--- src/rtl/env_vca_pkg.sv ---
// Shared types and constants for the envelope-driven VCA and its slew limiter.
package env_vca_pkg;

  typedef enum logic {TRACK = 1'b0, DUCK = 1'b1} vca_state_e;

  // Unity gain: 1.0 in the unsigned Q(BITS-1) gain format.
  function automatic int unity(input int bits);
    return 1 << (bits - 1);
  endfunction

  // Half an LSB of the product once it is shifted down by BITS-1.
  function automatic int rnd_const(input int bits);
    return 1 << (bits - 2);
  endfunction

endpackage

--- src/rtl/env_vca_slew.sv ---
// Combinational slew limiter: moves cur toward tgt by at most step.
module slew_limiter
  import env_vca_pkg::*;
#(
  parameter int BITS = 16
) (
  input  logic [BITS-1:0] cur,
  input  logic [BITS-1:0] tgt,
  input  logic [BITS+7:0] step,
  output logic [BITS-1:0] next
);

  logic            up;
  logic [BITS-1:0] mag;

  always_comb begin
    up   = (tgt >= cur);
    mag  = up ? (tgt - cur) : (cur - tgt);
    next = tgt;
    // step can exceed BITS; truncation is only taken when step < mag
    if ({8'd0, mag} > step)
      next = up ? (cur + step[BITS-1:0]) : (cur - step[BITS-1:0]);
  end

endmodule

--- src/rtl/env_vca.sv ---
// Envelope VCA: slew-limited gain with retrigger duck, 2-stage rounded multiply.
module env_vca
  import env_vca_pkg::*;
#(
  parameter int BITS       = 16,
  parameter int SLEW_SHIFT = 4,
  parameter int DUCK_STEP  = 64
) (
  input  logic            clk,
  input  logic            rst_n,
  input  logic            ena,
  input  logic            trigger,
  input  logic [BITS-1:0] env_in,
  input  logic [BITS-1:0] audio_in,
  input  logic [7:0]      slew_rate,
  output logic [BITS-1:0] audio_out,
  output logic            out_valid,
  output logic [BITS-1:0] gain
);

  localparam int PW = 2 * BITS + 1;
  localparam logic [BITS-1:0]      UNITY = BITS'(unity(BITS));
  localparam logic [BITS-1:0]      DSTEP = BITS'(DUCK_STEP);
  localparam logic signed [PW-1:0] RND   = PW'(rnd_const(BITS));
  localparam logic signed [PW-1:0] SMAX  = PW'(unity(BITS) - 1);
  localparam logic signed [PW-1:0] SMIN  = -PW'(unity(BITS));

  vca_state_e state_q, state_d;
  logic [BITS-1:0] gain_q, gain_d, tgt, slew_next;
  logic [BITS+7:0] step;
  logic            trig_q, pend_q, pend_d, pend_eff;
  logic [2:1]      vld_pipe;
  logic signed [PW-1:0] p_q, p_d, rsum, rsh;
  logic [BITS-1:0] aout_q, aout_d;

  assign tgt      = (env_in > UNITY) ? UNITY : env_in;
  assign step     = {{BITS{1'b0}}, slew_rate} << SLEW_SHIFT;
  // an edge arriving on the ena cycle itself is honoured, not deferred
  assign pend_eff = pend_q | (trigger & ~trig_q);
  assign pend_d   = ena ? 1'b0 : pend_eff;

  slew_limiter #(.BITS(BITS)) u_slew (
    .cur  (gain_q),
    .tgt  (tgt),
    .step (step),
    .next (slew_next)
  );

  always_comb begin
    state_d = state_q;
    gain_d  = gain_q;
    if (ena) begin
      case (state_q)
        TRACK: begin
          if (pend_eff && gain_q != '0)
            state_d = DUCK;
          else
            gain_d = (slew_rate == 8'd0) ? tgt : slew_next;
        end
        DUCK: begin
          gain_d = (gain_q > DSTEP) ? (gain_q - DSTEP) : '0;
          if (gain_d == '0) state_d = TRACK;
        end
        default: state_d = TRACK;
      endcase
    end
  end

  // gain is zero-extended so the product stays a signed multiply
  assign p_d = $signed({{(BITS+1){audio_in[BITS-1]}}, audio_in})
             * $signed({{(BITS+1){1'b0}}, gain_q});

  always_comb begin
    rsum   = p_q + RND;
    rsh    = rsum >>> (BITS - 1);
    aout_d = rsh[BITS-1:0];
    if (rsh > SMAX)      aout_d = SMAX[BITS-1:0];
    else if (rsh < SMIN) aout_d = SMIN[BITS-1:0];
  end

  always_ff @(posedge clk or negedge rst_n) begin
    if (!rst_n) begin
      state_q  <= TRACK;
      gain_q   <= '0;
      trig_q   <= 1'b0;
      pend_q   <= 1'b0;
      vld_pipe <= '0;
      p_q      <= '0;
      aout_q   <= '0;
    end else begin
      state_q  <= state_d;
      gain_q   <= gain_d;
      trig_q   <= trigger;
      pend_q   <= pend_d;
      vld_pipe <= {vld_pipe[1], ena};
      if (ena)         p_q    <= p_d;
      if (vld_pipe[1]) aout_q <= aout_d;
    end
  end

  assign audio_out = aout_q;
  assign out_valid = vld_pipe[2];
  assign gain      = gain_q;

endmodule

--- config.mk ---
export PLATFORM = ihp-sg13g2
export DESIGN_NAME = env_vca
export DESIGN_NICKNAME = d
export VERILOG_FILES = /design/src/rtl/env_vca_pkg.sv /design/src/rtl/env_vca_slew.sv /design/src/rtl/env_vca.sv
export SDC_FILE = /design/constraint.sdc
export NUM_CORES = 1
export LEC_CHECK = 0
export BUFFER_PORTS_ARGS = -buffer_cell sg13g2_buf_4
export CORE_ASPECT_RATIO = 1.25
export CORE_MARGIN = 24
export CORE_UTILIZATION = 50
export DETAILED_ROUTE_END_ITERATION = 6
export GPL_ROUTABILITY_DRIVEN = 0
export MAX_ROUTING_LAYER = Metal4
export PLACE_DENSITY = 0.66
export REMOVE_ABC_BUFFERS = 1
export SLEW_MARGIN = 20
export SYNTH_ARGS = -nofsm -noshare
export SYNTH_HDL_FRONTEND = slang
export SYNTH_HIERARCHICAL = 1
export SYNTH_SLANG_ARGS = --single-unit
--- constraint.sdc ---
create_clock -name clk -period 7.1 [get_ports clk]
set_input_delay 0.355 -clock clk [delete_from_list [all_inputs] [get_ports clk]]
set_output_delay 0.355 -clock clk [all_outputs]
set_load 0.005 [all_outputs]
# Yosys cells after proc, flatten, opt, wreduce, memory -nomap -nowiden
# Cells that the tools add are included.
op_classes:
  n_mul: 1
  order_cmp: 6
  bitwise_logic: 4
  n_reduce_logical: 5
  muxes: 14
  addsub: 6
  n_eq_ne: 1
ops:
  columns: ["op", "n"]
  rows:
  - ["16-bit 2-to-1 mux", 9]
  - ["33-bit by 16-bit adder with 33-bit output (second input constant)", 1]
  - ["16-bit by 17-bit multiplier with 33-bit output", 1]
  - ["16-bit case mux with 2 select lines", 1]
  - ["16-bit subtractor", 2]
  - ["18-bit by 16-bit greater-than comparator with 1-bit output (second input constant)", 1]
  - ["18-bit by 16-bit less-than comparator with 1-bit output (second input constant)", 1]
  - ["16-bit by 12-bit adder with 16-bit output", 1]
  - ["16-bit greater-or-equal comparator", 1]
  - ["16-bit by 12-bit greater-than comparator with 1-bit output", 1]
  - ["16-bit greater-than comparator (second input constant)", 1]
  - ["16-bit by 7-bit greater-than comparator with 1-bit output (second input constant)", 1]
  - ["16-bit zero test", 1]
  - ["16-bit nonzero test", 1]
  - ["16-bit by 12-bit subtractor with 16-bit output", 1]
  - ["16-bit by 7-bit subtractor with 16-bit output (second input constant)", 1]
  - ["8-bit zero test", 1]
  - ["1-bit 2-to-1 mux", 3]
  - ["2-bit != test (second input constant)", 1]
  - ["1-bit NOT", 2]
  - ["1-bit case mux with 2 select lines", 1]
  - ["2-bit AND reduction", 1]
  - ["1-bit bitwise AND", 1]
  - ["1-bit logical AND", 1]
  - ["1-bit OR", 1]
totals:
  regBits: 70
  in_bits: 44
  elab_cells: 44

# Logic depth before layout (Yosys ltp)
# Gate-level depths: netlist (run 1).
logic_depth:
  ltp_word: 9
  mapped_depth: 36
  depth_no_buf: 26

# Hierarchy
# Netlist (run 1), hierarchy kept.
modules_own_cells:
  columns: ["mod", "area_each_um2", "instances", "cells_per_inst"]
  rows:
  - ["env_vca", 26070.6, 1, 2320]
  - ["slew_limiter", 5791.3, 1, 588]

# Worst setup path after synthesis (run 1)
# No wires, ideal clock.
synth_timing:
  path_type: "input to register"
  startpoint: "in audio_in[3]"
  endpoint: "reg p_q[26]"
  path_buffers: 8
  setup_slack_ps: 3104
  path_stages: 34
  arrival_time_ps: 3878
  t_required_ps: 6982
  cell_sequence: "buf_4 buf_4 nand2_1 o21ai_1 buf_2 a21o_1 and3_1 or2_1 buf_2 inv_1 xnor2_1 nand2b_1 a221oi_1 mux2_1 a221oi_1 o21ai_1 nor3_1 o21ai_1 buf_4 or2_1 a221oi_1 a21o_2 nand2_2 o21ai_1 buf_8 a21oi_2 or4_1 buf_4 a21oi_2 o21ai_1 buf_4 o21ai_1 xnor2_1 mux2_1"
synth_between:
  elab_chain_len: 1
synth_lines:
  columns: ["item", "line_no", "text"]
  rows:
  - ["from (decl)", "env_vca.sv:14", "input logic [BITS-1:0] audio_in,"]
  - ["16-bit by 17-bit multiplier with 33-bit output", "env_vca.sv:71", "* $signed({{(BITS+1){1'b0}}, gain_q});"]
  - ["to (signal assigned)", "env_vca.sv:96", "if (ena) p_q <= p_d;"]
  - ["to (decl)", "env_vca.sv:33", "logic signed [PW-1:0] p_q, p_d, rsum, rsh;"]
# No other way between the ends.
# A chain may end at the register's enable or synchronous reset.

# Final worst setup path (run 1)
layout_timing:
  startpoint: "reg gain_q[1] (netlist: gain[1])"
  endpoint: "reg p_q[29]"
layout_between:
  elab_chain_len: 1
layout_lines:
  columns: ["item", "line_no", "text"]
  rows:
  - ["from (decl)", "env_vca.sv:29", "logic [BITS-1:0] gain_q, gain_d, tgt, slew_next;"]
  - ["from (signal assigned)", "env_vca.sv:92", "gain_q <= gain_d;"]
  - ["16-bit by 17-bit multiplier with 33-bit output", "env_vca.sv:71", null]
# No other way between the ends.

==> results of run 1 <==
synth_stat cells (2+ instances only):
cell type  count  area share (%)
xnor2_1      391              18
o21ai_1      294             8.4
buf_8         28             2.1
nor2_1       214             4.9
or2_1         69             2.0
inv_1        105             1.8
or4_1          4            0.18
nor3_1        49             1.4
or3_1          8            0.32
nand2b_1      84             2.4
dfrbpq_1      55             8.5
xor2_1       127             5.8
and3_1        20            0.80
mux2_1        77             4.4
and4_1        12            0.55
nor3_2         3            0.15
nand3b_1      11            0.44
and2_1        95             2.7
nand3_1       62             1.8
buf_4         31             1.4
nand2_2        8            0.27
nor4_1        27            0.92
buf_1        149             3.4
a21oi_1      193             5.5
nor2b_1       60             1.7
a21o_2         2           0.091
a221oi_1      30             1.4
nand2_1      465              11
a21oi_2       12            0.55
nand4_1       40             1.4
buf_16         3            0.43
buf_2         50             1.4
a22oi_1       69             2.3
a21o_1        57             2.3
cell families after synthesis:
family / after synthesis / synth area share [%]
compound gates: 657 / 20.49
buf+inv: 367 / 10.55
simple gates: 1233 / 32.50
mux: 77 / 4.385
flops: 55 / 8.456
other cells: 1 / 0.02278
xor+xnor: 518 / 23.60
placed cells by master, fill, tap and decap left out:
cell / count
nor4_2: 1
or3_1: 8
tielo: 30
mux2_1: 77
nand3b_1: 11
nor4_1: 27
buf_16: 9
xnor2_1: 391
a22oi_1: 69
nand2b_1: 84
nor3_1: 49
buf_1: 170
nor2b_1: 60
and3_1: 20
nand2_1: 465
xor2_1: 127
a21oi_1: 193
o21ai_1: 294
nor2_1: 214
nor3_2: 3
buf_4: 76
and2_1: 95
or2_1: 69
inv_2: 1
or4_1: 4
nor2_2: 1
a21o_2: 2
nand4_1: 40
dfrbpq_1: 55
inv_1: 106
a21oi_2: 12
nand3_1: 62
a221oi_1: 30
a21o_1: 57
and4_1: 12
nand2_2: 8
worst reg2reg max path: cells and delay by family, from the launching register on:
family	cells	stage delay (ns)
compound gates	12	2.24
xor+xnor	6	0.99
simple gates	7	0.85
buf+inv	3	0.59
flops	1	0.23
mux	1	0.12
layer usage:
layer   part of all wire [%]  routed length (um)  global-route usage [%]
Metal2                    53               35680                   25.47
Metal3                    40               27340                   13.74
Metal4                   7.2                4925                  0.3338
Metal5                     0                   0                       -
metrics by stage:
| stage | instances | util [%] | area (um2) | hold slack, ns | worst slack (ns) |
|---|---|---|---|---|---|
| floorplan | 2676 | - | 29290 | 0.2649 | 2.802 |
| global placement | 2922 | 50.12 | 31630 | 0.2819 | 2.166 |
| detailed placement | 2922 | 50.12 | 31630 | 0.2849 | 2.012 |
| CTS | 2932 | 50.78 | 32040 | 0.2851 | 2.009 |
| global route | 2932 | 50.78 | 32040 | 0.2828 | 1.361 |
| finish | 2932 | 50.78 | 32040 | 0.2891 | 1.985 |
state kept, by name, summed over array words and instances, names as in the netlist:
signal and cells:
trig_q 1, gain 16, pend_q 1, state_q 1
audio_out 16, p_q 18, vld_pipe 2
final cells by class:
| type | instances | area, um2 | area share [%] |
|---|---|---|---|
| clock inverters | 1 | 5.443 | 0.01699 |
| tie cells | 30 | 217.7 | 0.6795 |
| multi-input cells | 2485 | 25800 | 80.52 |
| repair buffers | 246 | 2337 | 7.293 |
| clock buffers | 9 | 408.2 | 1.274 |
| flip-flops and latches | 55 | 2694 | 8.408 |
| inverters | 106 | 578.8 | 1.806 |
worst max-delay path by stage:
| stage | to | cells after the start | startpoint |
|---|---|---|---|
| floorplan | p_q[26] | 26 | gain[5] |
| CTS | p_q[29] | 29 | gain[1] |
| global placement | p_q[29] | 29 | gain[1] |
| finish | p_q[29] | 29 | gain[1] |
| detailed placement | p_q[29] | 29 | gain[1] |
| global route | p_q[29] | 29 | gain[1] |
==> flow_metrics.tcl, run 1 <==
set metrics [dict create \
    cts_setup_buffers 0 \
    drc_errors 0 \
    tightestPinTransition_ns 0.4384 \
    postRouteAntennaNets 0 \
    ctsHoldBuffers 0 \
    die_area_um2 90420 \
    core_um2 63100 \
    htreeDepth 3 \
    cp_max_fo 8 \
    crit_slowest_cell "o21ai_1" \
    synth_area_um2 31860 \
    grt-ovfl-total 0 \
    syn_inst 2908 \
    crit_family "compound AO/OA/AOI/OAI gates" \
    hp-class "in2reg" \
    crit_required_ns 7.15 \
    cap_violations 0 \
    num_rows 74 \
    antenna_found_initial 0 \
    grt_max_degree 11 \
    clkTransAtPathRegs_ns 0.03 \
    hpwl_um 58090 \
    clock_sinks 55 \
    min_to "trig_q" \
    fin_nets 2977 \
    fanout_violations 0 \
    arrival_ns 5.16 \
    crit_path_end_kind "flop" \
    rsz0062_at_grt "false" \
    ys_warn_count 4 \
    synth-seq-cells 55 \
    wl_per_cell_um 23.17 \
    place.port_buffers 76 \
    first_pass_iters 5 \
    routed_wl_um 67940 \
    syn_area_per_cell_um2 10.96 \
    clock_latency_ns 0.17 \
    crit_path_max_incr_delay_ns 0.35 \
    grt_use_total_pct 13.23 \
    area_growth_pct 0.5637 \
    synthFlopType "dfrbpq_1" \
    startpoint_type "flop" \
    num_tap_cells 0 \
    setup_tns_ns 0 \
    synth.distinct_cells 38 \
    outcome "complete, no violations" \
    initial_core_util_pct 50.49 \
    fin_crit_sh_pct 72.04 \
    root_buffer "buf_16" \
    synth-seq-area-share_pct 8.456 \
    worstSetupPathType "reg2reg" \
    grt_pass1_vias 17410 \
    skew_ns 0.003542 \
    rrSetupSlack_ns 1.99 \
    cts_made_buffers 9 \
    cts_resized 0 \
    setup_viol 0 \
    drt-initial-drc-count 1294 \
    min_delay_path_depth 1 \
    max_slew_margin_pct 82.52 \
    die_w_um 273.8 \
    cts_tree "done" \
    num_antenna_cells 0 \
    grt_pass1_wl_um 107700 \
    fmax_ghz 0.1955 \
    fillers 3939 \
    r2r_cells 29 \
    vias 18840 \
    layout-drive-gt1-share_pct 3.854 \
    ios 77 \
    hold_path_startpoint "trigger" \
    fin_crit_ns 5.115 \
    clock_path_buffers 2 \
    cp_num_buf_inv 3 \
    hold_violations 0 \
    reg2reg_to "p_q[29]" \
    vias_per_cell 6.426 \
    r2r-start "gain[1]" \
    fp.dieH_um 330.2 \
    finalMaxSlewViolations 0 \
]
Power of run 1 is not shown: default switching activity piles up to over one toggle a cycle in this logic, so the estimate is an artifact.
==> run 2, diff against run 1 <==
ABC_AREA = 1   (was default)
PLACE_DENSITY = 0.69   (was 0.66)
clock period = 4.3 ns   (was 7.1 ns; I/O delays follow)
==> run 2 against run 1 <==
Against the previous run:
- register-to-register slack worse by 1.6 ns
- synthesized cell count down 8.1%
- via count down 15%
- largest cell class unchanged
- global-route usage down 0.75 points
==> flow_metrics.tcl, run 2 <==
set metrics [dict create \
    clock_sinks 55 \
    busiest_layer "Metal2" \
    worstSetupPathType "in2reg" \
    fillers 3396 \
    finalMaxSlewViolations 0 \
    grt_pass1_wl_um 87880 \
    synth_common_cells "nand2_1 (577), inv_1 (317), nor2_1 (278), xnor2_1 (269), a21oi_1 (194)" \
    vias 16080 \
    fin_nets 2870 \
    num_rows 68 \
    r2r_cells 33 \
    skew_ns 0.007397 \
    die_area_um2 78700 \
    grt_use_total_pct 12.48 \
    crit_family "simple AND/OR/NAND/NOR gates" \
    area_growth_pct 4.970 \
    largest_register "p_q" \
    grt_max_degree 9 \
    synth_area_um2 26980 \
    tightestPinTransition_ns 0.2644 \
    clock_path_buffers 2 \
    hpwl_um 48070 \
    synth-seq-cells 55 \
    syn_inst 2673 \
    fin_crit_ns 3.925 \
    rrSetupSlack_ns 0.41 \
    htreeDepth 3 \
    synth_top_area_share_pct 15.52 \
    arrival_ns 3.97 \
    syn_area_per_cell_um2 10.09 \
    core_um2 53300 \
    fin_crit_sh_pct 91.29 \
    crit_slowest_cell "nor4_2" \
    metal2_usage_pct 23.92 \
    fp.dieH_um 307.7 \
    startpoint_type "input pin" \
    layout.cells.non_filler 2825 \
    drt-initial-drc-count 949 \
    path_common_cell "nand2_2" \
    max_slew_margin_pct 89.46 \
    ctsHoldBuffers 0 \
    grt_pass1_vias 15130 \
    synth.most_common_cell "nand2_1" \
    synth-seq-area-share_pct 9.988 \
    num_antenna_cells 0 \
    routed_wl_um 54910 \
    mostFrequentLayoutCells "nand2_1 (577), inv_1 (318), nor2_1 (277)" \
    wl_per_cell_um 19.44 \
    cp_num_buf_inv 8 \
    hold_violations 0 \
    initial_core_util_pct 50.62 \
    synth_area_leaders "nand2_1 (16%), xnor2_1 (14%), dfrbpq_1 (10%), xor2_1 (9.1%), nor2_1 (7.5%)" \
    layout-drive-gt1-share_pct 6.549 \
    min_delay_path_depth 1 \
    antenna_found_initial 0 \
    root_buffer "buf_8" \
    fanout_violations 0 \
    cts_tree "done" \
    setup_viol 0 \
    synthFlopType "dfrbpq_1" \
    ios 77 \
    yosys.area.top_type "nand2_1" \
    largest_reg_flops 18 \
    hp-class "in2reg" \
    reg2reg_to "p_q[30]" \
    drc_errors 0 \
    first_pass_iters 5 \
    crit_required_ns 4.35 \
    setup.worst_path.start "env_in[5]" \
    synth.distinct_cells 38 \
    min_to "trig_q" \
    metal4_usage_pct 0.6866 \
    clkTransAtPathRegs_ns 0.04 \
    cp_max_fo 8 \
    r2r-start "gain[2]" \
    die_w_um 255.8 \
    outcome "complete, no violations" \
    ys_warn_count 4 \
    dpl.cell_count 2809 \
    clock_latency_ns 0.18 \
    cts_made_buffers 9 \
    final_common_cell "nand2_1" \
    postRouteAntennaNets 0 \
    grt_util_metal3_pct 12.75 \
    cap_violations 0 \
    place.port_buffers 76 \
    vias_per_cell 5.691 \
    crit_path_end_kind "flop" \
    grt-ovfl-total 0 \
    num_tap_cells 0 \
    fmax_ghz 0.2548 \
    crit_path_max_incr_delay_ns 0.22 \
    hold_path_startpoint "trigger" \
]
-- run 2: cell types whose count changed after synthesis, sizes merged, moves of 35 or more --
| cell | previous run | this run |
|---|---|---|
| mux2 | 77 | 1 |
| o21ai | 294 | 108 |
| inv | 106 | 331 |
| buf | 261 | 96 |
| nor2b | 60 | 103 |
| nand3 | 62 | 134 |
| xnor2 | 391 | 269 |
| xor2 | 127 | 169 |
| nor2 | 215 | 285 |
| nand2 | 473 | 633 |
| or2 | 69 | 15 |
| nor3 | 52 | 17 |
| and2 | 95 | 38 |
-- run 2: routing by layer --
layer / vias to the layer above / share of wire [%] / wire, um
Metal5: - / 0 / 0
Metal4: 0 / 7.5 / 4121
Metal3: 604 / 38 / 20760
Metal2: 6840 / 55 / 30030
Metal1: 8632 / - / -
-- run 2: worst reg2reg max path, delay by kind of cell, from the launching register on --
kind | cells | stage delay, ns
AO/OA/AOI/OAI | 1 | 0.17
XOR/XNOR | 11 | 1.74
buffers and inverters | 2 | 0.33
flip-flops | 1 | 0.24
AND/OR/NAND/NOR | 19 | 1.29
-- run 2: cells by family after synthesis --
logic type	after synthesis	synth area share (%)
simple gates	1367	41.17
xor+xnor	438	23.57
buf+inv	427	11.43
compound gates	384	13.76
flops	55	9.988
mux	1	0.06726
other cells	1	0.02690
-- run 2: per-stage QoR --
stage	worst slack [ns]	TNS [ns]	util (%)	hold slack [ns]	instance area, um2
after floorplan	0.4304	0	-	0.2098	25990
after global placement	0.03886	0	52.56	0.2144	28020
after detailed placement	-0.02909	-0.07540	52.56	0.2258	28020
after CTS	0.1650	0	52.97	0.1076	28230
after global routing	-0.01638	-0.02960	53.13	0.09383	28320
final	0.3747	0	53.13	0.1217	28320
-- run 2: repair_timing --
action	CTS	global route
resized for setup	0	7
setup buffers	0	6
endpoints found under the setup margin	0	18
-- run 2: how the worst max path moves through the flow --
stage               slack, ns  cells past startpoint        to
finish                   0.37                     40   gain[2]
detailed placement      -0.03                     39   gain[2]
global placement         0.04                     37   gain[9]
global route            -0.02                     35   p_q[30]
CTS                      0.16                     39   gain[2]
floorplan                0.43                     35  gain[12]
-- run 2: area by class of cell --
| cell class | instances | area (um2) | area share, % |
|---|---|---|---|
| repair buffers | 203 | 2081 | 7.349 |
| flip-flops and latches | 55 | 2694 | 9.514 |
| multi-input cells | 2190 | 21220 | 74.94 |
| inverters | 331 | 1842 | 6.503 |
| clock buffers | 9 | 212.3 | 0.7496 |
| clock inverters | 1 | 5.443 | 0.01922 |
| tie cells | 36 | 261.3 | 0.9226 |
Power of run 2 is left out for the same reason.
